[src/rtl/rs_issue_select.sv]
// Reservation station with tag wakeup, age-matrix oldest-first select and a one-entry issue register.
// Optional flush port and logic are enabled by defining RS_FLUSH_EN.
package rs_issue_pkg;
    typedef enum logic [3:0] {
        INVALID_I = 4'd0,
        ADD_I,
        SUB_I,
        AND_I,
        OR_I,
        XOR_I,
        LD_I,
        ST_I,
        BR_I
    } instr_opcode;
endpackage

module rs_issue_select
    import rs_issue_pkg::*;
#(
    parameter int RS_ENTRIES = 8,
    parameter int NUM_FUS    = 4,
    parameter int NUM_PREGS  = 128,
    localparam int PREG_W    = $clog2(NUM_PREGS),
    localparam int OCC_W     = $clog2(RS_ENTRIES + 1),
    localparam int IDX_W     = (RS_ENTRIES > 1) ? $clog2(RS_ENTRIES) : 1
) (
    input  logic                        clk,
    input  logic                        rst_n,
`ifdef RS_FLUSH_EN
    input  logic                        flush,
`endif
    input  logic                        disp_valid,
    output logic                        disp_ready,
    input  instr_opcode                 disp_opcode,
    input  logic [PREG_W-1:0]           disp_src1_index,
    input  logic [PREG_W-1:0]           disp_src2_index,
    input  logic                        disp_src1_rdy,
    input  logic                        disp_src2_rdy,
    input  logic [PREG_W-1:0]           disp_dest,
    input  logic [31:0]                 disp_imm_val,
    input  logic [NUM_FUS-1:0]          wb_valid,
    input  logic [NUM_FUS*PREG_W-1:0]   wb_tag,
    output logic                        iss_valid,
    input  logic                        iss_ready,
    output instr_opcode                 iss_opcode,
    output logic [PREG_W-1:0]           iss_src1_index,
    output logic [PREG_W-1:0]           iss_src2_index,
    output logic [31:0]                 iss_imm_val,
    output logic [PREG_W-1:0]           iss_dest,
    output logic [OCC_W-1:0]            occupancy
);

    // Handshakes: a transfer happens on a rising edge where valid && ready are both 1;
    // valid and payload stay stable until that edge, ready never depends on valid.
    logic [RS_ENTRIES-1:0] ent_valid;
    logic [RS_ENTRIES-1:0] ent_rdy1;
    logic [RS_ENTRIES-1:0] ent_rdy2;
    instr_opcode           ent_op   [RS_ENTRIES];
    logic [PREG_W-1:0]     ent_src1 [RS_ENTRIES];
    logic [PREG_W-1:0]     ent_src2 [RS_ENTRIES];
    logic [PREG_W-1:0]     ent_dest [RS_ENTRIES];
    logic [31:0]           ent_imm  [RS_ENTRIES];
    // older[i][j] is 1 when entry i was dispatched before entry j.
    logic [RS_ENTRIES-1:0] older    [RS_ENTRIES];

    logic [RS_ENTRIES-1:0] ent_hit1, ent_hit2;
    logic                  disp_hit1, disp_hit2;
    logic [OCC_W-1:0]      occ_cnt;
    logic                  free_found;
    logic [IDX_W-1:0]      free_idx;
    logic [RS_ENTRIES-1:0] elig;
    logic [RS_ENTRIES-1:0] sel_oh;
    logic [IDX_W-1:0]      sel_idx;
    logic                  any_elig;
    logic                  iss_free;
    logic                  issue_take;
    logic                  disp_fire;
    logic                  blocked;

    always_comb begin
        ent_hit1  = '0;
        ent_hit2  = '0;
        disp_hit1 = 1'b0;
        disp_hit2 = 1'b0;
        for (int f = 0; f < NUM_FUS; f++) begin
            if (wb_valid[f]) begin
                if (wb_tag[f*PREG_W +: PREG_W] == disp_src1_index) disp_hit1 = 1'b1;
                if (wb_tag[f*PREG_W +: PREG_W] == disp_src2_index) disp_hit2 = 1'b1;
                for (int i = 0; i < RS_ENTRIES; i++) begin
                    if (wb_tag[f*PREG_W +: PREG_W] == ent_src1[i]) ent_hit1[i] = 1'b1;
                    if (wb_tag[f*PREG_W +: PREG_W] == ent_src2[i]) ent_hit2[i] = 1'b1;
                end
            end
        end
    end

    always_comb begin
        occ_cnt    = '0;
        free_found = 1'b0;
        free_idx   = '0;
        for (int i = 0; i < RS_ENTRIES; i++) begin
            occ_cnt = occ_cnt + OCC_W'(ent_valid[i]);
            if (!ent_valid[i] && !free_found) begin
                free_found = 1'b1;
                free_idx   = IDX_W'(i);
            end
        end
    end

    assign occupancy  = occ_cnt;
    assign disp_ready = (occ_cnt < OCC_W'(RS_ENTRIES));
    assign disp_fire  = disp_valid && disp_ready && free_found;

    // An entry wins when it is eligible and no other eligible entry is older.
    assign elig = ent_valid & ent_rdy1 & ent_rdy2;

    always_comb begin
        sel_oh  = '0;
        sel_idx = '0;
        blocked = 1'b0;
        for (int i = 0; i < RS_ENTRIES; i++) begin
            blocked = 1'b0;
            for (int j = 0; j < RS_ENTRIES; j++) begin
                if (elig[j] && older[j][i]) blocked = 1'b1;
            end
            sel_oh[i] = elig[i] && !blocked;
            if (sel_oh[i]) sel_idx = IDX_W'(i);
        end
    end

    assign any_elig   = |elig;
    assign iss_free   = !iss_valid || iss_ready;
    assign issue_take = iss_free && any_elig;

    always_ff @(posedge clk or negedge rst_n) begin
        if (!rst_n) begin
            ent_valid <= '0;
            ent_rdy1  <= '0;
            ent_rdy2  <= '0;
            for (int i = 0; i < RS_ENTRIES; i++) begin
                ent_op[i]   <= INVALID_I;
                ent_src1[i] <= '0;
                ent_src2[i] <= '0;
                ent_dest[i] <= '0;
                ent_imm[i]  <= '0;
                older[i]    <= '0;
            end
        end else
`ifdef RS_FLUSH_EN
        if (flush) begin
            ent_valid <= '0;
        end else
`endif
        begin
            ent_rdy1 <= ent_rdy1 | ent_hit1;
            ent_rdy2 <= ent_rdy2 | ent_hit2;
            if (issue_take) begin
                ent_valid[sel_idx] <= 1'b0;
            end
            if (disp_fire) begin
                ent_valid[free_idx] <= 1'b1;
                ent_rdy1[free_idx]  <= disp_src1_rdy | disp_hit1;
                ent_rdy2[free_idx]  <= disp_src2_rdy | disp_hit2;
                ent_op[free_idx]    <= disp_opcode;
                ent_src1[free_idx]  <= disp_src1_index;
                ent_src2[free_idx]  <= disp_src2_index;
                ent_dest[free_idx]  <= disp_dest;
                ent_imm[free_idx]   <= disp_imm_val;
                // New entry is younger than every entry currently held.
                for (int j = 0; j < RS_ENTRIES; j++) begin
                    older[free_idx][j] <= 1'b0;
                    older[j][free_idx] <= ent_valid[j];
                end
            end
        end
    end

    always_ff @(posedge clk or negedge rst_n) begin
        if (!rst_n) begin
            iss_valid      <= 1'b0;
            iss_opcode     <= INVALID_I;
            iss_src1_index <= '0;
            iss_src2_index <= '0;
            iss_imm_val    <= '0;
            iss_dest       <= '0;
        end else
`ifdef RS_FLUSH_EN
        if (flush) begin
            iss_valid <= 1'b0;
        end else
`endif
        if (iss_free) begin
            iss_valid <= any_elig;
            if (any_elig) begin
                iss_opcode     <= ent_op[sel_idx];
                iss_src1_index <= ent_src1[sel_idx];
                iss_src2_index <= ent_src2[sel_idx];
                iss_imm_val    <= ent_imm[sel_idx];
                iss_dest       <= ent_dest[sel_idx];
            end
        end
    end

endmodule
[config.mk]
export PLATFORM = ihp-sg13g2
export DESIGN_NAME = rs_issue_select
export DESIGN_NICKNAME = d
export VERILOG_FILES = /design/src/rtl/rs_issue_select.sv
export SDC_FILE = /design/constraint.sdc
export NUM_CORES = 2
export LEC_CHECK = 0
export BUFFER_PORTS_ARGS = -buffer_cell sg13g2_buf_1
export CAP_MARGIN = 20
export CELL_PAD_IN_SITES_DETAIL_PLACEMENT = 1
export CELL_PAD_IN_SITES_GLOBAL_PLACEMENT = 1
export CORE_ASPECT_RATIO = 0.7
export CORE_MARGIN = 20
export CORE_UTILIZATION = 35
export DETAILED_ROUTE_END_ITERATION = 8
export HOLD_SLACK_MARGIN = 0.12
export PLACE_DENSITY_LB_ADDON = 0.1
export SETUP_SLACK_MARGIN = 0.15
export SYNTH_ARGS = -nofsm -noshare
export SYNTH_HDL_FRONTEND = slang
export SYNTH_SLANG_ARGS = --single-unit
[constraint.sdc]
create_clock -name clk -period 4.3 [get_ports clk]
set_clock_uncertainty 0.15 [all_clocks]
set_input_delay 0.215 -clock clk [delete_from_list [all_inputs] [get_ports clk]]
set_output_delay 0.215 -clock clk [all_outputs]
set_load 0.01 [all_outputs]
==> summary.txt <==
Setup path
  • R2r worst-path depth: 10
  • Setup crit start kind: flip-flop
  • Setup slack, reg-to-reg: 1.12 ns
  • RR Endpoint: ent_valid[4]
  • WP data arrival: 3.24 ns
  • Largest fanout on the critical path: 8
  • Crit end category: flip-flop
  • Setup CP Type: reg -> reg
  • Critical Path RT: 4.36 ns
  • Reg-to-Reg Start: ent_rdy1[2]

Floorplan
  • # Taps: 0
  • Ports: 158
  • Total core area: 175000 µm²
  • Die width: 544 µm
  • Effective utilization at floorplan: between 30% and 40%
  • Core Rows: 92
  • Die Footprint: 213000 µm²
  • Die Ht: 393 µm

Run status
  • Failing checks: fanout limit
  • Status: complete, but fails checks

Synth
  • Yosys cell types: 35
  • Yosys reg bits: 594
  • Syn avg cell area: 20.0 µm²
  • Synth warn: 1
  • Net Count, Synth: 3204
  • Mapped Cells: 3109
  • Synth Flop Type: dfrbpq_1
  • Mapped Area: 62200 µm²
  • Seq/Total Area, Yosys: 46.8%

Power and ir drop
  • Pwr dens: 417 nW/µm²
  • Total Power: 27.8 mW
  • Switching share of power: 29.9%
  • Net Sw Power: between 8 and 9 mW
  • Pint: around 19 mW
  • Combinational Power Share: a little over a third
  • Flop pwr share: 46.3%
  • Clk network pwr share: 18.3%
  • VDD IR max: 9.98 mV
  • Leak Pwr: 6970 nW

Global route
  • First-pass GRT wire length: 241 mm
  • Largest net degree at the start of global routing: 17
  • Overflow left after global routing: 0
  • Initial antenna violation count: 0
  • GRT Overall Usage: 10.1%
  • Vias in the first global route: 26809

Clocking
  • Worst-path clk slew: 0.03 ns
  • Post-CTS sizing: 0
  • Root buffer cell: buf_16
  • TritonCTS Buffers: 92
  • CTS Sinks: 594
  • Max clock buf depth: 3
  • Htree depth: 4
  • CTS tree: done
  • Setup repair bufs after CTS: 0
  • Worst skew pair latency: 0.39 ns

Timing
  • TNS Setup: 0 ns
  • RSZ-0062 raised after global routing: no
  • Slew Limit Fails: 0
  • Max_slew headroom: about 70%
  • Fmax: 314 MHz
  • Worst-Margin Slew: 0.749 ns
  • Final Critical Period: 3.18 ns
  • # setup viols final: 0
  • Fin crit share: 74.0%
  • Endpoints failing hold: 0
  • Setup ws final: 1.12 ns
  • Pins over their fanout limit: 1

Cells and area
  • Fill cells: around 11000
  • Synthesis-to-layout area growth: 7.47%
  • N_diodes: 0
  • Share of cells above drive strength 1: 3.68%
  • Final nets: 3458

Detailed routing
  • Vias per std cell: 7.16
  • Antenna-violating nets left: 0
  • Final WL: 169 mm
  • Remaining DRCs: 0
  • WL/cell: 50.3 µm
  • Via count: 24101
  • Starting DRT DRC Count: 1115
  • First-pass iteration count of the detailed router: 5

Min path
  • Hold_sp: older[42]
  • Hold path cells: 1
  • Worst Hold Endpoint: older[42]
  • Min-delay worst type: reg -> reg

Placement
  • Worst slack at placement: about 1.2 ns
  • Gp weighted congestion: ~0.49
  • HPWL Detailed: roughly 130 mm
  • IO Port Bufs: 157

Run
  • Max Cap Viol: 0
final cells by class:
cell class / count / area [µm²] / area share, %
sequential: 594 / 29100 / 43.6
timing repair buffer: 591 / 4810 / 7.20
clock buffer: 98 / 4450 / 6.65
inverter: 25 / 136 / 0.204
multi-input combinational: 2059 / 28300 / 42.4
synthesized netlist by cell type, types with 2 or more instances:
cell type / count / share of area (%)
xnor2_1: 352 / 8.2
a22oi_1: 36 / 0.63
inv_1: 25 / 0.22
mux2_1: 667 / 19
a21o_1: 7 / 0.14
and2_1: 103 / 1.5
dfrbpq_1: 594 / 47
nand2b_1: 8 / 0.12
nor2b_1: 12 / 0.18
and4_1: 41 / 0.96
buf_8: 42 / 1.6
nor4_2: 9 / 0.32
o21ai_1: 54 / 0.79
nand3_1: 4 / 0.058
xor2_1: 160 / 3.7
buf_16: 11 / 0.80
buf_4: 41 / 0.96
nor2_1: 154 / 1.8
nor3_1: 10 / 0.15
buf_2: 44 / 0.64
nand2_1: 50 / 0.58
nand4_1: 100 / 1.8
and3_1: 11 / 0.22
or4_1: 2 / 0.047
nor3_2: 3 / 0.079
buf_1: 293 / 3.4
a221oi_1: 63 / 1.5
a21oi_1: 152 / 2.2
nor4_1: 49 / 0.86
nor2b_2: 3 / 0.061
or2_1: 4 / 0.058
or3_1: 2 / 0.041
per-layer routing:
| layer | GRT usage, % | vias up | wire [µm] |
|---|---|---|---|
| Metal3 | 19.3 | 344 | 89300 |
| Metal5 | 0.00157 | - | 57 |
| Metal4 | 0.120 | 7 | 2370 |
| Metal2 | 20.9 | 12067 | 77600 |
| Metal1 | - | 11683 | - |
worst max-delay path: stages (launching register included):
cell and delay [ns]:
dfrbpq_1 0.26, nand3_1 0.13, nor3_1 0.24, nand4_1 0.25, a221oi_1 0.41, nor2_1 0.36
a21oi_1 0.25, buf_1 0.40, buf_1 0.31, a21oi_1 0.12, or2_1 0.14
placed cells by master, fill, tap and decap left out, types with 8 or more instances in the layout:
cell / count
buf_2: 8
xor2_1: 160
nand4_1: 100
a22oi_1: 36
a221oi_1: 63
a21oi_1: 152
buf_1: 527
xnor2_1: 352
and2_1: 103
nand2_1: 50
nor3_1: 10
nor2b_1: 12
nor4_1: 49
and4_1: 41
o21ai_1: 54
nand2b_1: 8
mux2_1: 667
dfrbpq_1: 594
nor2_1: 154
dlygate4sd3_1: 54
nor4_2: 9
buf_16: 98
inv_1: 25
and3_1: 11
timing repair:
item,4_1_cts,5_1_grt
setup endpoints to repair,0,0
hold buffers,50,4
hold endpoints to repair,365,17
cells by family (layout without fill, tap and decap cells):
family                    Yosys count  in the layout  share of synthesized area (%)
muxes                             668            668                           19.5
DFF                               594            594                           46.8
xor gates and xnor gates          512            512                           12.0
and+or+nand+nor                   567            567                           8.81
buffers and inverters             456            714                           7.64
AOI/OAI and AO/OA                 312            312                           5.25
registers in the layout, indices dropped and copies added, names as in the netlist, 8 cells and up:
signal       flops
ent_op          32
ent_valid        8
ent_src2        56
older           56
iss_imm_val     32
ent_rdy2         8
ent_rdy1         8
ent_imm        256
ent_dest        56
ent_src1        56
power by group through the flow:
stage          sequential [mW]  combinational, mW  clock [mW]
3_5_place_dp              12.9               9.86           0
2_1_floorplan             11.8               8.27           0
6_report                  12.9               9.85        5.10
4_1_cts                   12.9               9.96        5.12
5_1_grt                   13.1               10.8        5.36
3_3_place_gp              12.9               9.73           0
per-stage QoR:
stage | area, µm² | utilization (%) | std cells | hold WS [ns]
floorplan | 62200 | - | 3109 | 0.101
global placement | 61500 | 35.1 | 3215 | 0.124
detailed placement | 61500 | 35.1 | 3215 | 0.123
CTS | 66700 | 38.1 | 3363 | 0.131
global route | 66800 | 38.2 | 3367 | 0.139
finish | 66800 | 38.2 | 3367 | 0.133
worst max-delay path by stage:
stage | cells after the start | endpoint | start
2_1_floorplan | 15 | ent_valid[5] | ent_rdy1[5]
3_3_place_gp | 12 | ent_imm[55] | ent_valid[5]
3_5_place_dp | 12 | ent_imm[56] | ent_valid[5]
4_1_cts | 12 | ent_imm[52] | ent_valid[5]
5_1_grt | 10 | ent_valid[4] | ent_rdy1[2]
6_report | 10 | ent_valid[4] | ent_rdy1[2]
Power figures use the tool's default switching activity.
